<file path="src/rtl/dec_output_ctrl_pipe.sv">
// Decoder output stage: classifies each accepted word from the syndrome flags,
// optionally corrects a single-bit error, buffers the result in a 2-entry FIFO
// and keeps saturating statistics of single and uncorrectable errors.
module dec_output_ctrl_pipe #(
  parameter int DATA_WIDTH = 32,
  parameter int COL_WIDTH  = 5,
  parameter int CNT_WIDTH  = 16
) (
  input  logic                  clk,
  input  logic                  rst,
  input  logic                  in_valid,
  output logic                  in_ready,
  input  logic [DATA_WIDTH-1:0] codeword,
  input  logic                  no_error,
  input  logic                  single_error,
  input  logic [COL_WIDTH-1:0]  err_col,
  input  logic                  correct_en,
  output logic                  out_valid,
  input  logic                  out_ready,
  output logic [DATA_WIDTH-1:0] data_out,
  output logic [1:0]            num_of_errors,
  output logic [CNT_WIDTH-1:0]  single_cnt,
  output logic [CNT_WIDTH-1:0]  double_cnt,
  input  logic                  cnt_clr
);

  localparam logic [1:0] CLS_NONE   = 2'b00;
  localparam logic [1:0] CLS_SINGLE = 2'b01;
  localparam logic [1:0] CLS_DOUBLE = 2'b10;
  localparam int ENTRY_W = DATA_WIDTH + 2;
  localparam logic [31:0] DW_U = 32'(DATA_WIDTH);
  localparam logic [CNT_WIDTH-1:0] CNT_MAX = '1;

  logic [DATA_WIDTH-1:0] flip_mask;
  logic [DATA_WIDTH-1:0] corr_data;
  logic [1:0]            corr_cls;
  logic                  col_in_range;

  logic [ENTRY_W-1:0] fifo_mem [2];
  logic               wr_ptr;
  logic               rd_ptr;
  logic [1:0]         occ;
  logic               push;
  logic               pop;
  logic [ENTRY_W-1:0] head;

  // An err_col beyond the data width points at a check bit: nothing to flip.
  assign col_in_range = (32'(err_col) < DW_U);
  assign flip_mask    = {{(DATA_WIDTH-1){1'b0}}, 1'b1} << err_col;

  // Classify and correct the presented word; no_error outranks single_error.
  always_comb begin
    corr_data = '0;
    corr_cls  = CLS_DOUBLE;
    if (no_error) begin
      corr_data = codeword;
      corr_cls  = CLS_NONE;
    end else if (single_error) begin
      corr_cls  = CLS_SINGLE;
      corr_data = (correct_en && col_in_range) ? (codeword ^ flip_mask) : codeword;
    end
  end

  // Handshake depends only on reset and occupancy, never on out_ready.
  assign in_ready  = rst && (occ != 2'd2);
  assign out_valid = rst && (occ != 2'd0);
  assign push      = in_valid && in_ready;
  assign pop       = out_valid && out_ready;

  assign head          = fifo_mem[rd_ptr];
  assign data_out      = out_valid ? head[ENTRY_W-1:2] : '0;
  assign num_of_errors = out_valid ? head[1:0] : CLS_NONE;

  // FIFO storage; contents need no reset because out_valid masks them.
  always_ff @(posedge clk) begin
    if (push) begin
      fifo_mem[wr_ptr] <= {corr_data, corr_cls};
    end
  end

  // FIFO pointers and occupancy.
  always_ff @(posedge clk) begin
    if (!rst) begin
      wr_ptr <= 1'b0;
      rd_ptr <= 1'b0;
      occ    <= 2'd0;
    end else begin
      if (push) begin
        wr_ptr <= ~wr_ptr;
      end
      if (pop) begin
        rd_ptr <= ~rd_ptr;
      end
      case ({push, pop})
        2'b10:   occ <= occ + 2'd1;
        2'b01:   occ <= occ - 2'd1;
        default: occ <= occ;
      endcase
    end
  end

  // Saturating error statistics counted at acceptance; clear wins over increment.
  always_ff @(posedge clk) begin
    if (!rst || cnt_clr) begin
      single_cnt <= '0;
      double_cnt <= '0;
    end else if (push) begin
      if (corr_cls == CLS_SINGLE && single_cnt != CNT_MAX) begin
        single_cnt <= single_cnt + 1'b1;
      end
      if (corr_cls == CLS_DOUBLE && double_cnt != CNT_MAX) begin
        double_cnt <= double_cnt + 1'b1;
      end
    end
  end

endmodule
</file>
<file path="config.mk">
export PLATFORM = asap7
export DESIGN_NAME = dec_output_ctrl_pipe
export DESIGN_NICKNAME = d
export VERILOG_FILES = /design/src/rtl/dec_output_ctrl_pipe.sv
export SDC_FILE = /design/constraint.sdc
export NUM_CORES = 1
export LEC_CHECK = 0
export BUFFER_PORTS_ARGS = -buffer_cell BUFx2_ASAP7_75t_R
export CAP_MARGIN = 5
export CORE_AREA = 1 1 16.3 11.9
export CORNER = WC
export DETAILED_ROUTE_END_ITERATION = 7
export DIE_AREA = 0 0 17.3 12.9
export PLACE_DENSITY_LB_ADDON = 0.25
export SETUP_SLACK_MARGIN = 30.0
export SYNTH_ARGS = -nofsm -noshare
export SYNTH_HDL_FRONTEND = slang
export SYNTH_SLANG_ARGS = --single-unit
</file>
<file path="constraint.sdc">
# times in ps, capacitances in fF
create_clock -name clk -period 460 [get_ports clk]
set_input_delay 92 -clock clk [delete_from_list [all_inputs] [get_ports clk]]
set_output_delay 92 -clock clk [all_outputs]
set_load 2 [all_outputs]
</file>
## Word-level counts from Yosys, hierarchy flattened

Memory sizes are Yosys's and may differ from the RTL's. A register that Yosys moved wholly into a read port is not among the register bits.
Index checks and enable logic that the tools add are counted.

| storage, ports and cells | value |
|---|---|
| flip-flop bits (word level) | 36 |
| RAM bits | 68 |
| input bits | 45 |
| output and inout port bits | 68 |
| word-level logic and storage cells | 45 |
| memories | 1 |

| cells by class | value |
|---|---|
| $add $sub $neg | 4 |
| equal/unequal tests | 7 |
| shift-type cells | 1 |
| multiplexer cells | 12 |
| bitwise gates (word level) | 3 |
| reduce and logical (&&, ||, !) cells | 12 |

Memories:

| name | depth | bits a word | rd ports | clocked after Yosys merged registers in | write ports | line | text |
|---|---|---|---|---|---|---|---|
| fifo_mem | 2 | 34 | 1 | 1 | 1 | 39 | `logic [ENTRY_W-1:0] fifo_mem [2];` |

Operators by type and width:

| kind | count |
|---|---|
| $mux 32 | 4 |
| $add 16x1->16 const B | 2 |
| $ne 16x16->1 const B | 2 |
| $shl 1x5->32 const A | 1 |
| $xor 32x32->32 | 1 |
| $logic_and 1x1->1 | 6 |
| $mux 2 | 3 |
| $eq 2x1->1 const B | 2 |
| $eq 2x2->1 const B | 2 |
| $mux 1 | 4 |
| $pmux 2 s2 | 1 |
| $reduce_and 2->1 | 2 |
| $reduce_bool 2->1 | 2 |
| $add 2x1->2 const B | 1 |
| $ne 2x2->1 const B | 1 |
| $not 1->1 | 2 |
| $sub 2x1->2 const B | 1 |
| $logic_not 1->1 | 1 |
| $logic_or 1x1->1 | 1 |

## Longest topological paths before layout

Gate-level depths: netlist (run 1).

| depth | value |
|---|---|
| depth after elaboration | 5 |
| gate-level depth with buffers | 8 |
| mapped depth without buffers | 5 |

## Worst setup path before layout (run 1)

OpenSTA, ideal clock, no wires.

| timing | value |
|---|---|
| path type | reg2reg |
| start | reg single_cnt[6] |
| end | reg single_cnt[10] |
| setup time | 27.6 ps |
| data arrival time | 440.5 ps |
| required time | 432.4 ps |
| path slack | -8.1 ps |
| stages on the path, launching flop included | 8 |
| path buffers | 2 |
| period minus slack after synthesis | 468.1 ps |
| path through | DFFHQNx1 -> OR4x1 -> OR5x1 -> OR5x1 -> BUFx6f -> OAI21x1 -> OA211x2 -> BUFx2 |

| on the way | value |
|---|---|
| word-level cells in the longest chain between the ends | 3 |
| elaborated cells on any way between the ends | 4 |
| those cells by class | add/sub: 1; eq/ne: 1; reduce/logical: 2 |

Ends and longest elaborated chain:

| element | line | text |
|---|---|---|
| start: declaration | 22 | `output logic [CNT_WIDTH-1:0] single_cnt,` |
| start signal: assignment | 109 | `single_cnt <= single_cnt + 1'b1;` |
| branches (longest 3 deep; another with $add 16x1->16) | n/a |  |

Several ways; the timed one is not identified.
A chain may end at the register's enable or synchronous reset.

## Final worst setup path (run 1)

| timing | value |
|---|---|
| start | reg occ[0] |
| end | out data_out[30] |

| on the way | value |
|---|---|
| word-level cells in the longest chain between the ends | 3 |

Ends and longest elaborated chain:

| element | line | text |
|---|---|---|
| start: declaration | 42 | `logic [1:0] occ;` |
| start signal: assignment | 95 | `2'b10: occ <= occ + 2'd1;` |
| start signal: assignment | 96 | `2'b01: occ <= occ - 2'd1;` |
| $reduce_bool 2->1 | 66 | `assign out_valid = rst && (occ != 2'd0);` |
| $logic_and 1x1->1 | 66 |  |
| $mux 32 | 71 | `assign data_out = out_valid ? head[ENTRY_W-1:2] : '0;` |
| end: declaration | 20 | `output logic [DATA_WIDTH-1:0] data_out,` |

No other way between the ends.

==> flow_summary_export.csv, run 1 <==
group,metric,value,unit
timing,report.final.slew_viol_count,0,
layout,final_nets,758,
hold_path,hold_class,"input pin to flop",
run,max-cap-violations,0,
layout,post_route_cells_drive_above_1_share,42.34,%
layout,mostFrequentLayoutCell,"DFFHQNx1",
die,design.portCount,113,
critical_path,worst-r2r-setup-slack,27,ps
placement,gp_routability_congestion,0.5573,
grt,track_usage,9.242,%
clocking,clk_transition_reported_paths,46,ps
clocking,cts-buffers-inserted,9,
grt,grt_max_degree,39,
detailed_routing,wl,1.686,mm
critical_path,worst_setup_path_end_kind,"primary output",
timing,final-hold-violation-count,0,
die,dieArea,223.2,µm²
detailed_routing,detailedRoute.firstIterationViolations,183,
grt,grt_first_pass_wirelength,2.680,mm
clocking,clk-insertion-delay-late,98,ps
timing,final_min_period_over_clock_period,105.0,%
die,start_util,49.73,%
grt,grt_overflow_total,0,
synth,post_synth.cell_area_avg,0.1290,µm²
clocking,tritoncts,"done",
detailed_routing,via_per_inst,7.365,
clocking,clock_tree.htree_level_count,3,
critical_path,worst-endpoint-arrival,391,ps
synth,synth_seq_area_share,37.43,%
critical_path,timing.critical_path.required,368,ps
timing,final.hold.worst_slack,35.78,ps
clocking,cts_sinks,105,
layout,diodes,0,
synth,mappedNetlistNets,679,
die,placement_rows,40,
timing,fin_skew,6.741,ps
timing,rsz_0062_raised_after_global_routing,"true",
status,status,"finished with violations",
pwr,power.leakage,1328,nW
status,failed_checks,"negative setup slack",
critical_path,timing.critical_path.from_type,"flop",
synth,flops_latches_synth,105,
timing,tightestPinTransition,136.4,ps
synth,synthesis.area,81.79,µm²
pwr,cellPowerDensity,5656,nW/µm²
clocking,cts_root_buf,"BUFx4",
critical_path,crit_path_max_fanout,37,
critical_path,worst-setup-path-type,"flop to primary output",
synth,synth.lib_cells_used.distinct,27,
detailed_routing,drt.antenna.violating_nets,0,
detailed_routing,avgRoutedWirePerCell,2.113,µm
timing,max-slew-margin-rel,57.38,%
timing,timing.final.ws_setup,-22.99,ps
layout,final_cell_mix,"DFFHQNx1 (104), BUFx2 (100), INVx1 (81)",
placement,post-place-ws,11.18,ps
layout,nFillCells,854,
timing,timing.final.setup_violations,34,
placement,placement.io_buffers,112,
placement,detailed_place_hpwl,1.248,mm
layout,syn2layout_area_growth,15.65,%
synth,postSynthCellCount,634,
die,fp.dieW,17.30,µm
die,chipHeight,12.90,µm
pwr,power.ir.vdd_worst,2.460,mV
detailed_routing,drc_violation_count_after_routing,0,
synth,synth_warnings,1,
grt,via_count_of_the_first_global_routing_pass,5562,
timing,setup_tns,-608.2,ps
die,coreArea,164.5,µm²
pwr,totalPowerFinal,535.0,µW
clocking,cts.path.max_buffers,2,
timing,fmaxAchievable,2070,MHz
timing,post-route-min-period,483.0,ps
detailed_routing,vias,5877,
detailed_routing,detail_route.first_pass.iterations,3,
-- logic make-up after synthesis --
kind of cell / after synthesis / share of synthesized area, %
AND/OR/NAND/NOR: 164 / 18.61
AO/OA/AOI/OAI: 166 / 25.44
XOR/XNOR: 34 / 6.667
buffers and inverters: 165 / 11.85
flip-flops: 105 / 37.43
-- area by class of cell --
class                      count  area (µm²)  share of cell area [%]
clock inverter                 1      0.1166                  0.1233
multi-input combinational    364       41.52                   43.90
inverter                      83       3.660                   3.869
tap                           80       2.333                   2.466
sequential                   105       30.65                   32.40
clock buffer                  15       2.070                   2.189
timing repair buffer         150       14.24                   15.06
-- report_power, final --
part | total [mW] | switching, mW | internal, mW
clock | 0.138 | 0.0695 | 0.0680
sequential | 0.294 | 0.0262 | 0.267
combinational | 0.104 | 0.0476 | 0.0552
-- metal layers --
metal / track usage [%] / vias up / part of all wire (%) / wire length (µm)
M7: 0 / - / 0 / 0
M6: 0 / 0 / 0 / 0
M5: 3.070 / 0 / 4.5 / 76
M4: 3.117 / 80 / 8.8 / 148
M3: 17.36 / 343 / 45 / 755
M2: 21.81 / 3158 / 42 / 705
M1: - / 2296 / - / -
-- synth_stat cells --
master,number,area share (%)
AND2x2,23,2.5
OR5x1,11,1.6
AND3x1,13,1.4
XNOR2x2,30,5.9
DFFHQNx1,105,37
OR4x2,2,0.29
AOI21x1,6,0.86
AOI211x1,3,0.64
AO32x1,1,0.14
NOR3x1,2,0.39
OR3x1,17,1.8
OR2x2,8,0.86
XOR2x2,4,0.78
OR4x1,12,1.5
AO21x1,13,1.4
OA21x2,15,1.9
OAI21x1,14,2.0
AND4x1,4,0.50
BUFx6f,1,0.18
BUFx2,80,7.1
OAI22x1,64,11
BUFx3,1,0.11
OA211x2,50,7.1
AND5x1,4,0.57
INVx1,83,4.4
NAND2x1,45,4.8
NOR2x1,23,2.5
-- sequential cells by signal (all words and copies together), names as in the netlist, named ones only --
register / cells
rd_ptr: 1
double_cnt: 16
occ: 2
fifo_mem: 68
wr_ptr: 1
single_cnt: 16
-- timing repair --
item / 4_1_cts / 5_1_grt
setup buffers: 6 / 4
hold buffers: 0 / 0
resized for setup: 79 / 9
pin swaps: 4 / 7
setup endpoints to repair: 41 / 44
-- through the flow --
stage	utilization (%)	instances	area (µm²)
after CTS	57.19	794	94.06
after detailed placement	53.90	772	88.65
after global placement	53.90	772	88.65
final	57.52	798	94.60
after global routing	57.52	798	94.60
after floorplan	-	634	82.03
-- worst max-delay path: stages (launching register included) --
cell	delay, ps
DFFHQNx1	95
INVx2	18
OA21x2	43
BUFx12f	37
OA211x2	66
BUFx6f	30
-- final timing paths --
check                       start         endpoint  cells past startpoint
setup reg to reg    single_cnt[6]   single_cnt[13]                      6
hold reg to reg   fifo_mem[1][10]  fifo_mem[1][10]                      1
setup / recovery           occ[0]     data_out[30]                      5
hold / removal       codeword[30]  fifo_mem[0][32]                      3
Note: power is estimated with default switching activity, not from simulation.
==> inputs of run 2 (changes only) <==
Settings changed: CORE_AREA 1 1 16.3 11.9 to 2.5 2.5 17.8 13.4, DIE_AREA 0 0 17.3 12.9 to 0 0 20.3 15.9, PLACE_DENSITY set to 0.77, PLACE_DENSITY_LB_ADDON 0.25 to not set.
==> run 2 against run 1 <==
Compared with the run above:
- the run still ends with negative setup slack unresolved
- global-route usage down 2.3 points
- utilization increased by 1.6 points
- total power fell by 2.1%
- register-to-register slack gained 7 ps
- clock skew rose by 0.51 ps
- hold slack got worse by 3.3 ps
- non-clock buffer count up 6
- combinational power hardly changed
- clock power is 8% lower
- count of clock-buffer cells in the layout decreased by 3
- wire length grew 11%
- first-iteration DRC count down 45%
==> flow_summary_export.csv, run 2 (synthesis gave the netlist of run 1 again) <==
group,metric,value,unit
pwr,power.share.combinational,19.8,%
timing,rsz_0062_raised_after_global_routing,"true",
detailed_routing,wl,1.879,mm
clocking,cts.path.max_buffers,2,
die,dieArea,322.8,µm²
clocking,cts_root_buf,"BUFx4",
critical_path,timing.critical_path.slowest_cell_delay,96,ps
clocking,tritoncts,"done",
pwr,power.leakage,1314,nW
timing,report.final.slew_viol_count,0,
clocking,cts_sinks,105,
grt,track_usage,6.904,%
grt,grt_busiest_layer,"M2",
pwr,power.share.clock,24.3,%
layout,final_nets,764,
layout,final_cell_mix,"BUFx2 (113), DFFHQNx1 (104), INVx1 (80)",
critical_path,worst-setup-path-type,"flop to primary output",
pwr,power.ir.vdd_worst,2.217,mV
detailed_routing,vias,5968,
critical_path,crit_path_max_fanout,7,
grt,use_m2,14.85,%
grt,grt_max_degree,36,
detailed_routing,avgRoutedWirePerCell,2.343,µm
hold_path,hold_class,"input pin to flop",
timing,fmaxAchievable,2044,MHz
critical_path,timing.critical_path.required,368,ps
pwr,cellPowerDensity,5524,nW/µm²
die,start_util,51.01,%
detailed_routing,drt.antenna.violating_nets,0,
detailed_routing,via_per_inst,7.441,
pwr,power_switching_share,27.76,%
grt,via_count_of_the_first_global_routing_pass,5534,
pwr,switchingPower,145.3,µW
layout,reg.largest.list,"fifo_mem x68, double_cnt x16, single_cnt x16",
pwr,totalPowerFinal,523.6,µW
timing,timing.final.setup_violations,34,
timing,final_min_period_over_clock_period,106.3,%
status,status,"finished with violations",
status,failed_checks,"negative setup slack",
run,max-cap-violations,0,
layout,diodes,0,
detailed_routing,detail_route.first_pass.iterations,4,
die,chipHeight,15.90,µm
placement,post-place-ws,25.89,ps
grt,grt_overflow_total,0,
die,coreArea,160.4,µm²
timing,tightestPinTransition,137.1,ps
critical_path,slowest_cell_on_crit_path,"DFFHQNx1",
critical_path,crit_path_start,"occ[0]",
die,fp.dieW,20.30,µm
die,placement_rows,39,
detailed_routing,detailedRoute.firstIterationViolations,101,
grt,grt_first_pass_wirelength,2.849,mm
die,design.portCount,113,
timing,post-route-min-period,489.1,ps
critical_path,timing.critical_path.from_type,"flop",
layout,post-route-util,59.11,%
clocking,clock_tree.htree_level_count,3,
layout,syn2layout_area_growth,15.88,%
timing,final-hold-violation-count,0,
critical_path,worst-endpoint-arrival,397,ps
layout,mostFrequentLayoutCell,"BUFx2",
placement,detailed_place_hpwl,1.402,mm
clocking,clk-insertion-delay-late,100,ps
timing,timing.final.ws_setup,-29.14,ps
timing,max-slew-margin-rel,57.15,%
critical_path,critical_path.reg2reg.endpoint,"single_cnt[12]",
critical_path,timing.reg2reg.worst_path_depth,7,
layout,post_route_cells_drive_above_1_share,42.82,%
layout,registers.top_by_ff_count,"fifo_mem",
pwr,intPower,376.9,µW
critical_path,worst_setup_path_end_kind,"primary output",
placement,gp_routability_congestion,0.5380,
placement,placement.io_buffers,112,
grt,global_route.usage.m3,12.47,%
clocking,cts-buffers-inserted,9,
detailed_routing,drc_violation_count_after_routing,0,
grt,grt_util_m4,3.290,%
critical_path,critical_path.cell_chain,"INVx2, OA21x2, BUFx3, OA211x2, BUFx2",
timing,fin_skew,7.247,ps
critical_path,worst-r2r-setup-slack,34,ps
critical_path,crit_end,"data_out[11]",
clocking,ctsHoldBuffers,0,
critical_path,r2r_start,"occ[1]",
pwr,power_frac_seq,55.9,%
layout,largest_reg_flops,68,
clocking,clk_transition_reported_paths,49,ps
-- run 2: cell types whose count changed in the layout (fill, tap and decap cells not counted), sizes merged --
cell / previous run / this run
BUF: 165 / 168
CKINVDC: 0 / 1
INV: 84 / 86
-- run 2: area by class of cell --
class	instances	area, µm²
Sequential cell	105	30.65
Timing Repair Buffer	156	14.48
Clock inverter	4	0.5686
Fill cell	815	65.57
Tap cell	78	2.274
Multi-Input combinational cell	364	41.55
Clock buffer	12	1.589
Inverter	83	3.674
-- run 2: timing repair --
item,in CTS,in global routing
setup endpoints to repair,38,45
setup buffers,9,5
pin swaps,1,5
gates resized for setup,60,5
endpoints found under the hold margin,0,0
gates cloned,2,0
-- run 2: routing by layer --
| metal | wire, µm | share of wire [%] |
|---|---|---|
| M7 | 0 | 0 |
| M6 | 0 | 0 |
| M5 | 143 | 7.6 |
| M4 | 236 | 13 |
| M3 | 823 | 44 |
| M2 | 676 | 36 |
-- run 2: how the worst min path moves through the flow --
stage	from	end	slack, ps	cells after the start
floorplan	fifo_mem[1][10]	fifo_mem[1][10]	74	1
global placement	fifo_mem[1][6]	fifo_mem[1][6]	76	1
detailed placement	fifo_mem[1][21]	fifo_mem[1][21]	77	1
CTS	codeword[1]	fifo_mem[1][3]	31	3
global route	codeword[5]	fifo_mem[0][7]	25	3
finish	codeword[5]	fifo_mem[0][7]	32	3
-- run 2: power by group through the flow --
stage	logic, mW	registers [mW]	clock network (mW)
global placement	0.0935	0.301	0
finish	0.104	0.293	0.127
CTS	0.104	0.293	0.129
global route	0.109	0.295	0.135
detailed placement	0.0955	0.302	0
floorplan	0.0801	0.299	0
-- run 2: stage by stage --
stage               setup TNS [ps]  instance area [µm²]  hold slack, ps  std cells
floorplan                        0                82.03           74.46        634
global placement                 0                88.76           76.07        770
detailed placement               0                88.76           76.75        770
CTS                         -923.6                94.23           30.94        797
global route                 -1458                94.78           25.41        802
finish                      -873.0                94.78           32.44        802
-- run 2: worst max-delay path, delay by kind of cell (launching register included) --
| kind | cells | cell delay, ps |
|---|---|---|
| AO/OA/AOI/OAI | 2 | 106 |
| buffers and inverters | 3 | 95 |
| flip-flops | 1 | 96 |
